<file path="src/rtl/uart_tx_arbiter.sv">
// Round-robin arbiter sharing one byte-wide UART transmitter among N valid/ready byte streams.
// Latency: grant and tx_en registered one cycle after an idle request; grant held until the owner's last byte drains.
// Backpressure: in_ready only toward the owner, and only while the transmitter is idle (tx_busy=0).
module uart_tx_arbiter #(
  parameter int N   = 4,
  parameter int IDW = $clog2(N)
) (
  input  logic           clk,
  input  logic           resetn,
  input  logic [N-1:0]   in_valid,
  input  logic [8*N-1:0] in_data,
  input  logic [N-1:0]   in_last,
  output logic [N-1:0]   in_ready,
  input  logic           tx_busy,
  output logic [7:0]     out_tx_data,
  output logic           out_tx_en,
  output logic [N-1:0]   out_grant,
  output logic           out_active,
  output logic [15:0]    out_msg_count
);

  typedef enum logic [1:0] {
    IDLE  = 2'd0,
    SEND  = 2'd1,
    DRAIN = 2'd2
  } state_t;

  state_t         state_q, state_d;
  logic [IDW-1:0] owner_q, owner_d;
  logic [IDW-1:0] ptr_q, ptr_d;
  logic [IDW-1:0] win_idx, sel_idx;
  logic           win_found;
  logic           last_q, last_d;
  logic           take;
  logic           tx_en_d;
  logic [7:0]     tx_data_d;
  logic [N-1:0]   grant_d;
  logic [15:0]    msg_count_d;
  logic [7:0]     lane [N];

  always_comb begin
    for (int i = 0; i < N; i++) lane[i] = in_data[8*i +: 8];
  end

  // Search starts just past the previous winner so it gets lowest priority.
  always_comb begin : rr_search
    logic [IDW-1:0] cand;
    win_found = 1'b0;
    win_idx   = '0;
    cand      = '0;
    for (int k = 1; k <= N; k++) begin
      cand = IDW'((int'(ptr_q) + k) % N);
      if (!win_found && in_valid[cand]) begin
        win_found = 1'b1;
        win_idx   = cand;
      end
    end
  end

  always_comb begin
    state_d     = state_q;
    owner_d     = owner_q;
    ptr_d       = ptr_q;
    last_d      = last_q;
    tx_data_d   = out_tx_data;
    tx_en_d     = out_tx_en;
    grant_d     = out_grant;
    msg_count_d = out_msg_count;
    in_ready    = '0;
    take        = 1'b0;
    sel_idx     = owner_q;

    case (state_q)
      IDLE: begin
        if (!tx_busy && win_found) begin
          take             = 1'b1;
          sel_idx          = win_idx;
          owner_d          = win_idx;
          ptr_d            = win_idx;
          grant_d          = '0;
          grant_d[win_idx] = 1'b1;
        end
      end
      SEND: begin
        if (tx_busy) begin
          tx_en_d = 1'b0;
          state_d = DRAIN;
        end
      end
      DRAIN: begin
        // Without a last byte the grant stays locked even if the owner stalls.
        if (!tx_busy) begin
          if (last_q) begin
            state_d     = IDLE;
            grant_d     = '0;
            msg_count_d = out_msg_count + 16'd1;
          end else if (in_valid[owner_q]) begin
            take = 1'b1;
          end
        end
      end
      default: begin
        state_d = IDLE;
        tx_en_d = 1'b0;
        grant_d = '0;
      end
    endcase

    if (take) begin
      in_ready[sel_idx] = 1'b1;
      tx_data_d         = lane[sel_idx];
      last_d            = in_last[sel_idx];
      tx_en_d           = 1'b1;
      state_d           = SEND;
    end
  end

  always_ff @(posedge clk or negedge resetn) begin
    if (!resetn) begin
      state_q       <= IDLE;
      owner_q       <= '0;
      ptr_q         <= IDW'(N - 1);
      last_q        <= 1'b0;
      out_tx_data   <= '0;
      out_tx_en     <= 1'b0;
      out_grant     <= '0;
      out_msg_count <= '0;
    end else begin
      state_q       <= state_d;
      owner_q       <= owner_d;
      ptr_q         <= ptr_d;
      last_q        <= last_d;
      out_tx_data   <= tx_data_d;
      out_tx_en     <= tx_en_d;
      out_grant     <= grant_d;
      out_msg_count <= msg_count_d;
    end
  end

  assign out_active = (state_q != IDLE);

endmodule

</file>
<file path="config.mk">
export PLATFORM = asap7
export DESIGN_NAME = uart_tx_arbiter
export DESIGN_NICKNAME = d
export VERILOG_FILES = /design/src/rtl/uart_tx_arbiter.sv
export SDC_FILE = /design/constraint.sdc
export NUM_CORES = 1
export LEC_CHECK = 0
export BUFFER_PORTS_ARGS = -buffer_cell BUFx2_ASAP7_75t_R
export CAP_MARGIN = 20
export CORE_AREA = 2.5 2.5 9.7 13.4
export CORNER = BC
export CTS_CLUSTER_DIAMETER = 8
export DETAILED_ROUTE_END_ITERATION = 6
export DIE_AREA = 0 0 12.2 15.9
export PLACE_DENSITY = 0.73
export SYNTH_ARGS = -nofsm -noshare
export SYNTH_HDL_FRONTEND = slang
export SYNTH_SLANG_ARGS = --single-unit
</file>
<file path="constraint.sdc">
# times in ps, capacitances in fF
create_clock -name clk -period 275 [get_ports clk]
set_clock_uncertainty 20 [all_clocks]
set_input_delay 13.75 -clock clk [delete_from_list [all_inputs] [get_ports clk]]
set_output_delay 13.75 -clock clk [all_outputs]
set_load 0.5 [all_outputs]
</file>
* Word-level counts from Yosys, hierarchy flattened
Cells that the tools add are included.
** Cells by class
- $add $sub $neg :: 5
- Order comparisons :: 10
- Eq/ne operators :: 10
- Multiplexer cells :: 47
- Bitwise logic cells :: 3
- Reduce and logical (&&, ||, !) cells :: 18
** Operators with widths (count)
- 2-bit by 3-bit < comparator with 1-bit output (second input constant) :: 7
- 2-bit 2-to-1 mux :: 10
- 1-bit 2-to-1 mux :: 18
- 16-bit by 1-bit adder with 16-bit output (second input constant) :: 1
- 8-bit binary-select mux with 2-bit select :: 1
- 4-bit 2-to-1 mux :: 4
- 8-bit 2-to-1 mux :: 2
- 1-bit binary-select mux with 2-bit select :: 6
- 4-bit one-hot mux with 3 select lines :: 1
- 3-bit != test (second input constant) :: 3
- 2-bit != test (second input constant) :: 4
- 4-bit AND reduction :: 2
- 1-bit logical AND :: 6
- 2-bit one-hot mux with 3 select lines :: 1
- 2-bit by 1-bit adder with 2-bit output (second input constant) :: 2
- 2-bit adder (second input constant) :: 2
- 1-bit demux with 2-bit select :: 2
- 2-bit by 1-bit greater-or-equal comparator with 1-bit output (second input constant) :: 2
- 1-bit zero test :: 4
- 1-bit one-hot mux with 2 select lines :: 2
- 2-bit AND reduction :: 2
- 3-bit greater-or-equal comparator (second input constant) :: 1
- 2-bit inverter with 3-bit output :: 1
- 3-bit AND reduction :: 1
- other kinds (7) :: 8
** Word-level totals
- Flip-flop bits (word level) :: 36
- Input port bits :: 43
- Output and inout port bits :: 34

* Logic depth before layout (Yosys ltp)
Gate-level depths: netlist of the first run.
- Depth in word-level cells :: 21
- Mapped depth :: 8

* Worst setup path before layout of the first run
OpenSTA, ideal clock, no wires.
- Kind :: register to register
- Start :: reg state_q[1]
- End :: reg out_msg_count[13]
- Library setup time :: 15.4 ps
- Arrival :: 222.2 ps
- Data required time :: 239.6 ps
- Slack :: 17.4 ps
- Stages on the path, launching flop included :: 8
- Period minus slack after synthesis :: 257.6 ps
- Path through :: DFFASRHQNx1 > BUFx6f > OR2x2 > OR5x1 > OR5x1 > OR4x2 > NOR2x1 > XNOR2x1
** On the way
- Longest elaborated chain between the ends :: 2
** RTL lines
- start, declared :: line 28 : state_t state_q, state_d;
- start signal, assigned :: line 129 : state_q <= state_d;
- 2-bit equality test :: line 73 : case (state_q)
- 3-bit AND reduction (no line)
- end signal, assigned :: line 136 : out_msg_count <= msg_count_d;
- end, declared :: line 19 : output logic [15:0] out_msg_count
No other way between the ends.
A chain may end at the register's enable or synchronous reset.

* Final worst setup path of the first run
- Start :: reg state_q[1]
- End :: out in_ready[2]
** On the way
- Longest elaborated chain between the ends :: 7
- Elaborated cells on any way between the ends :: 10
- Classes of those cells :: 2 x order compare; 1 x eq/ne; 5 x mux; 2 x reduce/logical
** RTL lines
- 2-bit zero test :: line 73
- 2-bit 2-to-1 mux :: line 73
- 2-bit by 3-bit < comparator with 1-bit output (not written as such) or 2-bit by 1-bit greater-or-equal comparator with 1-bit output (tied branches) :: line 110 : in_ready[sel_idx] = 1'b1;
- 1-bit logical AND (not written as such) :: line 110
- 1-bit 2-to-1 mux (not written as such) :: line 110
- 1-bit demux with 2-bit select :: line 110
- 4-bit 2-to-1 mux * :: line 109 : if (take) begin
- end, declared :: line 13 : output logic [N-1:0] in_ready,
Every way passes the cells marked *; elsewhere a longest branch is shown, timed or not.

==> flow_summary.json, run 1 <==
{
  "critPathMostFrequentCell": "AND2x2_ASAP7_75t_R",
  "area.sequential_sq_um": 13.65,
  "synthesis.area_sq_um": 30.60,
  "finalNonFillerCells": 475,
  "global_route.usage.total_pct": 5.278,
  "avgRoutedWirePerCell_microns": 1.901,
  "tritoncts": "done",
  "first_pass_grt_wire_length_microns": 1305,
  "num-fill-cells": 422,
  "ant_nets": 0,
  "worst_skew_pair_latency_ps": 39,
  "power.density_nw_per_um2": 24240,
  "ctsLongestPathBuffers": 2,
  "post_synth.cell_area_avg_sq_um": 0.1444,
  "num_vias": 2789,
  "clockRootBuffer": "BUFx2_ASAP7_75t_R",
  "max-slew-margin-rel_pct": 64.47,
  "place.port_buffers": 76,
  "leakage_power_of_the_design_uw": 0.02233,
  "cp.required_ps": 241,
  "setup_violations": 0,
  "status": "finished clean",
  "num_rows": 39,
  "cp_slowest_stage_delay_ps": 45,
  "first_global_vias": 2662,
  "crit_path_cell_trace": "BUFx3 -> AND2x2 -> AND3x1 -> AND2x2 -> AO32x2 -> AND2x2 -> BUFx2",
  "die-area_sq_um": 194.0,
  "start_util_pct": 40.77,
  "crit_fanout": 9,
  "antenna-diode-count": 0,
  "synth.distinct_cells": 30,
  "die_x_microns": 12.20,
  "timing.fmax_mhz": 3713,
  "top_level_ports": 77,
  "yosys_register_bits": 36,
  "clkTransAtPathRegs_ps": 24,
  "hold_path.class": "in -> reg",
  "post_synth_inst_count": 212,
  "cp_slowest_cell": "DFFASRHQNx1_ASAP7_75t_R",
  "vertical_die_dimension_microns": 15.90,
  "core_area_sq_um": 75.06,
  "power.clock.fraction_pct": 11.0,
  "critical_setup_path_class": "reg -> out",
  "critPathLaunchType": "flip-flop",
  "synth_seq_area_share_pct": 44.59,
  "post-route-worst-setup-slack_ps": 5.699,
  "timing.final.max_slew_violations": 0,
  "hpwl_microns": 653.3,
  "switching_share_pct": 36.48,
  "area_of_the_multi_input_gates_sq_um": 14.93,
  "ir_worst_vdd_mv": 5.296,
  "end_kind": "primary output",
  "number_of_clock_buffers_inserted_by_tritoncts": 5,
  "area_growth_pct": 50.31,
  "cell_int_power_uw": 708.3,
  "finalWeightedCongestion": 0.5739,
  "layout_cell_share_with_drive_strength_beyond_1_pct": 52.90,
  "grt_start_max_net_pins": 35,
  "crit_arrival_ps": 236,
  "p_sw_uw": 406.8,
  "timing.final.crit_period_ps": 269.3,
  "drtIter0Drc": 76,
  "route.final.wire_length_microns": 903,
  "power_frac_seq_pct": 29.8,
  "measured_slew_at_the_worst_slew_check_pin_ps": 113.7,
  "max_cap_check_violation_count": 0,
  "design.final.nets": 439,
  "detail_route.first_pass.iterations": 4,
  "clock_sinks": 36,
  "postPlaceCellArea_sq_um": 39.63,
  "design_area_sq_um": 46.00,
  "dp_slack_ps": 20.21,
  "worst_hold_slack_ps": 1.251,
  "layout_worst_path_cycle_share_pct": 97.93,
  "power.total_uw": 1115,
  "remaining_drc_errors": 0,
  "globalRoute.totalOverflow": 0,
  "drt-vias-per-instance": 5.872,
  "synth.yosys.warnings": 1,
  "comb_power_share_pct": 59.2,
  "clock_tree.htree_level_count": 2,
  "endpoints_failing_hold": 0,
  "post-place-cells": 397
}
==> power by group through the flow <==
stage | logic, uW | clock network (uW) | registers (uW)
6_report | 660 | 123 | 332
5_1_grt | 692 | 130 | 337
4_1_cts | 623 | 125 | 337
3_5_place_dp | 500 | 0 | 349
3_3_place_gp | 498 | 0 | 348
2_1_floorplan | 387 | 0 | 336
==> logic make-up (layout without fill, tap and decap cells) <==
| logic type | Yosys count | count (layout) | synth area share [%] |
|---|---|---|---|
| other cells | 1 | 36 | 0.1429 |
| flops | 36 | 36 | 44.59 |
| buf+inv | 49 | 197 | 8.051 |
| simple gates | 52 | 52 | 15.67 |
| xor+xnor | 13 | 13 | 6.908 |
| compound gates | 61 | 63 | 24.63 |
==> flip-flops by register name, indices dropped and copies added (netlist names) <==
name	count
last_q	1
out_grant	4
out_msg_count	16
out_tx_data	8
out_tx_en	1
owner_q	2
ptr_q	2
state_q	2
==> metrics by stage <==
stage                     util [%]  setup TNS (ps)
final                        61.29               0
after global routing         61.29         -0.7173
after floorplan                  -               0
after CTS                    60.41               0
after detailed placement     52.80               0
after global placement       52.80               0
==> final cells by class <==
class	instances	area share, %
clock buffer	7	1.458
tap	78	4.945
tie	36	3.423
timing repair buffer	148	23.90
multi-input combinational	128	32.46
clock inverter	1	0.1585
inverter	41	3.994
sequential	36	29.67
==> critical path: cells and delay by family (launching register included) <==
family          cells  cell delay (ps)
simple gates        4               81
flops               1               45
compound gates      1               36
buf+inv             2               33
==> synth_stat cells <==
| master | n | area (sq um) |
|---|---|---|
| INVx1_ASAP7_75t_R | 41 | 1.793 |
| DFFASRHQNx1_ASAP7_75t_R | 36 | 13.65 |
| AND2x2_ASAP7_75t_R | 14 | 1.225 |
| AO21x1_ASAP7_75t_R | 13 | 1.137 |
| XNOR2x2_ASAP7_75t_R | 11 | 1.764 |
| NOR2x1_ASAP7_75t_R | 10 | 0.8748 |
| AO221x1_ASAP7_75t_R | 9 | 1.312 |
| AO22x1_ASAP7_75t_R | 9 | 1.181 |
| OA22x2_ASAP7_75t_R | 8 | 1.166 |
| NAND2x1_ASAP7_75t_R | 7 | 0.6124 |
| BUFx2_ASAP7_75t_R | 6 | 0.4374 |
| OR3x1_ASAP7_75t_R | 6 | 0.5249 |
| AO32x1_ASAP7_75t_R | 5 | 0.5832 |
| OA211x2_ASAP7_75t_R | 5 | 0.5832 |
| OAI21x1_ASAP7_75t_R | 4 | 0.4666 |
| OR4x1_ASAP7_75t_R | 4 | 0.4082 |
| AND3x1_ASAP7_75t_R | 3 | 0.2624 |
| OR2x2_ASAP7_75t_R | 3 | 0.2624 |
| AOI21x1_ASAP7_75t_R | 2 | 0.2333 |
| OA21x2_ASAP7_75t_R | 2 | 0.2041 |
| OAI22x1_ASAP7_75t_R | 2 | 0.2916 |
| OR4x2_ASAP7_75t_R | 2 | 0.2333 |
| OR5x1_ASAP7_75t_R | 2 | 0.2333 |
| XNOR2x1_ASAP7_75t_R | 2 | 0.3499 |
| AOI221x1_ASAP7_75t_R | 1 | 0.2041 |
| BUFx3_ASAP7_75t_R | 1 | 0.08748 |
| BUFx6f_ASAP7_75t_R | 1 | 0.1458 |
| NAND3x1_ASAP7_75t_R | 1 | 0.1604 |
| OA222x2_ASAP7_75t_R | 1 | 0.1750 |
| TIEHIx1_ASAP7_75t_R | 1 | 0.04374 |
==> placed cells by master (no fill, tap or decap), drive strengths merged <==
master       n
BUF        155
OR4          6
NAND2        7
AO21        13
OAI22        2
XNOR2       13
TIEHI       36
OR2          3
DFFASRHQN   36
INV         42
NAND3        1
NOR2        10
AO22         9
OA211        5
OR3          6
OAI21        4
AOI21        2
OA21         2
AO32         7
AOI221       1
OA222        1
AO221        9
OR5          2
AND2        14
OA22         8
AND3         3
==> worst paths after layout <==
kind,start,slack [ps],to,cells after the start
min in group asynchronous,resetn,5,ptr_q[0]$_DFFE_PN1P_,6
worst min register to register,out_grant[2]$_DFFE_PN0P_,19,out_grant[2]$_DFFE_PN0P_,1
worst max-delay path,state_q[1]$_DFFE_PN0P_,6,in_ready[2],7
max in group asynchronous,resetn,177,owner_q[0]$_DFF_PN0_,6
worst max register to register,state_q[1]$_DFFE_PN0P_,13,out_tx_data[1]$_DFFE_PN0P_,9
worst min-delay path,tx_busy,1,state_q[1]$_DFFE_PN0P_,4
==> repair_timing <==
| item | in CTS | in global routing |
|---|---|---|
| pin swaps | 1 | 3 |
| hold endpoints to repair | 51 | 0 |
| setup buffers | 3 | 3 |
| setup endpoints to repair | 4 | 4 |
| hold buffers | 62 | 0 |
| cloned | 0 | 2 |
| gates resized for setup | 5 | 4 |
==> per-layer routing <==
layer | wire (microns) | global-route usage, % | vias up
M7 | 0 | 0 | -
M6 | 0 | 0 | 0
M5 | 68 | 2.203 | 0
M4 | 92 | 2.337 | 55
M3 | 453 | 11.79 | 168
M2 | 288 | 9.240 | 1499
M1 | - | - | 1067
Power figures use the tool's default switching activity.
==> inputs of run 2 (changes only) <==
SETUP_SLACK_MARGIN = 20.0   (was not set)
==> flow_summary.json, run 2 (synthesized netlist as in run 1, its figures left out) <==
{
  "status": "finished clean",
  "die_x_microns": 12.20,
  "timing.fmax_mhz": 3945,
  "critical_setup_path_class": "reg -> out",
  "cp_slowest_cell": "DFFASRHQNx1_ASAP7_75t_R",
  "power.density_nw_per_um2": 23260,
  "setup_violations": 0,
  "clock_sinks": 36,
  "worst_skew_pair_latency_ps": 37,
  "detail_route.first_pass.iterations": 4,
  "first_pass_grt_wire_length_microns": 1448,
  "leakage_power_of_the_design_uw": 0.02469,
  "critPathMostFrequentCell": "BUFx6f_ASAP7_75t_R",
  "regMostFlops": "out_msg_count",
  "max_cap_check_violation_count": 0,
  "endpoints_failing_hold": 0,
  "power.clock.fraction_pct": 10.3,
  "hpwl_microns": 655.2,
  "p_sw_uw": 406.0,
  "start_util_pct": 40.77,
  "avgRoutedWirePerCell_microns": 1.882,
  "antenna-diode-count": 0,
  "power_frac_seq_pct": 29.3,
  "tritoncts": "done",
  "num_vias": 2925,
  "core_area_sq_um": 75.06,
  "measured_slew_at_the_worst_slew_check_pin_ps": 119.5,
  "grt_start_max_net_pins": 35,
  "layout_worst_path_cycle_share_pct": 92.18,
  "die-area_sq_um": 194.0,
  "fin_setup_tns_ps": 0,
  "comb_power_share_pct": 60.4,
  "timing.final.max_slew_violations": 0,
  "number_of_flip_flops_in_the_largest_register": 16,
  "remaining_drc_errors": 0,
  "clock_tree.htree_level_count": 2,
  "design.final.nets": 465,
  "number_of_clock_buffers_inserted_by_tritoncts": 5,
  "layout.cells.most_common": "BUFx2_ASAP7_75t_R",
  "global_route.usage.total_pct": 5.823,
  "ir_worst_vdd_mv": 6.340,
  "route.final.wire_length_microns": 941,
  "switching_share_pct": 35.89,
  "cell_int_power_uw": 725.0,
  "drtIter0Drc": 59,
  "most_used_cells_in_the_layout_excluding_fill_and_tap_cells": "BUFx2_ASAP7_75t_R, INVx1_ASAP7_75t_R, DFFASRHQNx1_ASAP7_75t_R, TIEHIx1_ASAP7_75t_R, BUFx3_ASAP7_75t_R",
  "end_kind": "primary output",
  "place.port_buffers": 76,
  "cp.required_ps": 241,
  "crit_arrival_ps": 220,
  "globalRoute.totalOverflow": 0,
  "ctsLongestPathBuffers": 2,
  "cp_slowest_stage_delay_ps": 45,
  "finalWeightedCongestion": 0.5735,
  "timing.critical_path.buf_inv": 3,
  "critPathLaunchType": "flip-flop",
  "first_global_vias": 2911,
  "clockRootBuffer": "BUFx2_ASAP7_75t_R",
  "top_level_ports": 77,
  "ant_nets": 0,
  "max-slew-margin-rel_pct": 62.65,
  "crit_fanout": 8,
  "num_rows": 39,
  "crit_path_cell_trace": "BUFx6f -> NAND2x1 -> OA211x2 -> OR4x1 -> AO21x2 -> INVx4 -> AND2x4 -> BUFx6f",
  "hold_path.class": "in -> reg",
  "area_growth_pct": 58.89,
  "final_util_pct": 64.78,
  "rsz_0062_raised_after_global_routing": "true",
  "drt-vias-per-instance": 5.850,
  "timing.final.crit_period_ps": 253.5,
  "layout_top_registers": "out_msg_count x16, out_tx_data x8, out_grant x4",
  "power.total_uw": 1131,
  "clkTransAtPathRegs_ps": 23,
  "crit_path_max_delay_family": "compound AO/OA/AOI/OAI gates",
  "vertical_die_dimension_microns": 15.90,
  "layout_cell_share_with_drive_strength_beyond_1_pct": 56.16
}
run 2: cell types whose count changed in the layout (fill, tap and decap cells not counted), sizes merged:
cell	delta
INV	-1
AO32	-2
BUF	+28
run 2: through the flow:
stage          cell area (sq um)  setup WS (ps)  instances  hold slack [ps]
4_1_cts                    47.40          19.97        495            1.010
2_1_floorplan              32.13          18.71        247           -32.04
6_report                   48.62          21.49        500            3.082
3_5_place_dp               39.63          22.15        397            16.35
3_3_place_gp               39.63          25.62        397            16.32
5_1_grt                    48.62          14.67        500           0.8947
run 2: final timing paths:
path / startpoint / endpoint / slack, ps / cells after the start
setup reg to reg: state_q[0]$_DFFE_PN0P_ / out_msg_count[13]$_DFFE_PN0P_ / 28 / 6
hold / removal: in_valid[0] / out_grant[3]$_DFFE_PN0P_ / 3 / 5
min in group asynchronous: resetn / ptr_q[1]$_DFFE_PN1P_ / 4 / 6
setup / recovery: owner_q[1]$_DFF_PN0_ / in_ready[3] / 21 / 8
max in group asynchronous: resetn / state_q[1]$_DFFE_PN0P_ / 176 / 6
hold reg to reg: out_grant[3]$_DFFE_PN0P_ / out_grant[3]$_DFFE_PN0P_ / 19 / 1
run 2: timing repair:
action | CTS | global route
setup buffers | 13 | 5
hold buffers | 78 | 0
setup endpoints to repair | 6 | 14
hold endpoints to repair | 52 | 0
cloned | 0 | 0
pin swaps | 4 | 14
gates resized for setup | 7 | 19
run 2: routing by layer:
metal  routed length, microns  vias to the layer above  GRT usage, %
M1                          -                     1109             -
M2                        256                     1544         9.490
M3                        505                      215         13.54
M4                        102                       57         2.542
M5                         76                        0         2.559
M6                          0                        0             0
M7                          0                        -             0
run 2: layout make-up:
cell class	instances	area, sq um
multi-input combinational	126	15.06
sequential	36	13.65
tie	36	1.575
tap	78	2.274
timing repair buffer	176	13.56
inverter	41	1.837
fill	411	26.43
clock buffer	7	0.6707
run 2: power by group through the flow:
stage | Sequential, uW | Combinational [uW] | Clock, uW
2_1_floorplan | 336 | 387 | 0
3_3_place_gp | 346 | 501 | 0
3_5_place_dp | 347 | 505 | 0
4_1_cts | 332 | 642 | 118
5_1_grt | 336 | 714 | 124
6_report | 331 | 683 | 117
run 2: tightest hold or removal path, stage by stage:
cell,delay (ps)
BUFx2_ASAP7_75t_R,14
NOR2x1_ASAP7_75t_R,7
OA222x2_ASAP7_75t_R,22
NAND2x1_ASAP7_75t_R,11
OAI22x1_ASAP7_75t_R,7
==> inputs of run 3 (changes only) <==
MAX_ROUTING_LAYER = M5   (was not set)
==> flow_summary.json, run 3 (synthesized netlist as in run 1, its figures left out) <==
{
  "clockRootBuffer": "BUFx2_ASAP7_75t_R",
  "cp.required_ps": 241,
  "core_area_sq_um": 75.06,
  "post-route-worst-setup-slack_ps": 24.50,
  "hpwl_microns": 655.9,
  "power.total_uw": 1140,
  "vertical_die_dimension_microns": 15.90,
  "r2r_startpoint": "state_q[0]$_DFFE_PN0P_",
  "crit_arrival_ps": 217,
  "first_pass_grt_wire_length_microns": 1460,
  "globalRoute.totalOverflow": 0,
  "num-fill-cells": 417,
  "regMostFlops": "out_msg_count",
  "drt-vias-per-instance": 5.943,
  "timing.critical_path.buf_inv": 2,
  "tritoncts": "done",
  "most_used_cells_in_the_layout_excluding_fill_and_tap_cells": "BUFx2_ASAP7_75t_R, INVx1_ASAP7_75t_R, DFFASRHQNx1_ASAP7_75t_R, TIEHIx1_ASAP7_75t_R, BUFx3_ASAP7_75t_R",
  "cp_slowest_cell": "DFFASRHQNx1_ASAP7_75t_R",
  "status": "finished clean",
  "top_level_ports": 77,
  "avgRoutedWirePerCell_microns": 1.929,
  "wl_m3_microns": 510,
  "die-area_sq_um": 194.0,
  "antenna-diode-count": 0,
  "num_vias": 3013,
  "critPathLaunch": "owner_q[1]$_DFF_PN0_",
  "timing.final.max_slew_violations": 0,
  "finalWeightedCongestion": 0.6228,
  "ant_nets": 0,
  "drt-m2-wl_microns": 281,
  "regToRegEndpoint": "out_msg_count[13]$_DFFE_PN0P_",
  "r2r_slack_ps": 25,
  "setup_violations": 0,
  "first_global_vias": 2793,
  "fin_setup_tns_ps": 0,
  "layout_worst_path_cycle_share_pct": 91.09,
  "critPathLaunchType": "flip-flop",
  "path_depth": 7,
  "start_util_pct": 40.77,
  "route.final.wire_length_microns": 978,
  "layout.cells.most_common": "BUFx2_ASAP7_75t_R",
  "end_kind": "primary output",
  "power.density_nw_per_um2": 23410,
  "critical_setup_path_class": "reg -> out",
  "m4_wirelength_microns": 101,
  "die_x_microns": 12.20,
  "design.final.nets": 472,
  "crit_fanout": 7,
  "leakage_power_of_the_design_uw": 0.02455,
  "ir_worst_vdd_mv": 4.567,
  "hold_path.class": "in -> async",
  "clkTransAtPathRegs_ps": 23,
  "ctsLongestPathBuffers": 2,
  "rsz_0062_raised_after_global_routing": "true",
  "clock_sinks": 36,
  "max-slew-margin-rel_pct": 63.54,
  "detail_route.first_pass.iterations": 4,
  "layout_cell_share_with_drive_strength_beyond_1_pct": 57.11,
  "remaining_drc_errors": 0,
  "drtIter0Drc": 79,
  "worst_skew_pair_latency_ps": 38,
  "clock_tree.htree_level_count": 2,
  "place.port_buffers": 76,
  "crit_path_max_delay_family": "flip-flops",
  "cp_slowest_stage_delay_ps": 58,
  "measured_slew_at_the_worst_slew_check_pin_ps": 116.7,
  "endpoints_failing_hold": 0,
  "number_of_clock_buffers_inserted_by_tritoncts": 5,
  "grt_start_max_net_pins": 35,
  "max_cap_check_violation_count": 0,
  "dp_slack_ps": 21.79,
  "rr_worst_depth": 6,
  "crit_path_cell_trace": "NAND2x1 -> OA211x2 -> OR4x1 -> AO21x2 -> INVx3 -> AND2x2 -> BUFx2",
  "area_growth_pct": 59.13,
  "global_route.usage.total_pct": 7.715,
  "timing.final.crit_period_ps": 250.5,
  "layout_top_registers": "out_msg_count x16, out_tx_data x8, out_grant x4",
  "num_rows": 39,
  "number_of_flip_flops_in_the_largest_register": 16,
  "timing.fmax_mhz": 3992
}
[run 3: changes by cell type in the layout (fill, tap and decap cells not counted), sizes merged]
| cell | change |
|---|---|
| BUF | +7 |
[run 3: worst max-delay path by stage]
stage,endpoint,slack (ps)
global route,in_ready[3],17
finish,in_ready[0],24
floorplan,out_msg_count[15]$_DFFE_PN0P_,19
CTS,in_ready[3],20
global placement,out_msg_count[15]$_DFFE_PN0P_,26
detailed placement,out_msg_count[13]$_DFFE_PN0P_,22
[run 3: what timing repair did]
item,in CTS,in global routing
endpoints found under the hold margin,52,0
hold buffers,79,0
pin swaps,4,7
cloned,0,0
setup buffers,13,11
resized for setup,7,6
endpoints found under the setup margin,6,13
[run 3: worst min-delay path, delay by kind of cell]
| family | cells | cell delay (ps) |
|---|---|---|
| buf+inv | 6 | 71 |
[run 3: metrics by stage]
| step | cells | cell area [sq um] | hold slack, ps | util [%] |
|---|---|---|---|---|
| 6_report | 507 | 48.70 | 3.381 | 64.88 |
| 5_1_grt | 507 | 48.70 | 3.321 | 64.88 |
| 4_1_cts | 496 | 47.41 | 2.518 | 63.17 |
| 3_5_place_dp | 397 | 39.63 | 16.70 | 52.80 |
| 3_3_place_gp | 397 | 39.63 | 16.29 | 52.80 |
| 2_1_floorplan | 247 | 32.13 | -32.04 | - |
[run 3: routing by layer]
metal,global-route usage [%],share of wire (%)
M5,2.727,8.6
M3,13.16,52
M4,2.583,10
M6,-,0
M2,10.22,29
M7,-,0
[run 3: report_power, final]
part	internal (uW)	switching (uW)
clock network	53.7	63.3
registers	283	54.2
logic	393	294
total	729	411
[run 3: area by class of cell]
cell class              instances  area (sq um)  share of cell area [%]
multi-input cells             126         14.94                   30.69
well taps                      78         2.274                   4.671
repair buffers                183         13.75                   28.23
tie cells                      36         1.575                   3.234
flip-flops and latches         36         13.65                   28.02
clock buffers                   7        0.6707                   1.377
inverters                      41         1.837                   3.772
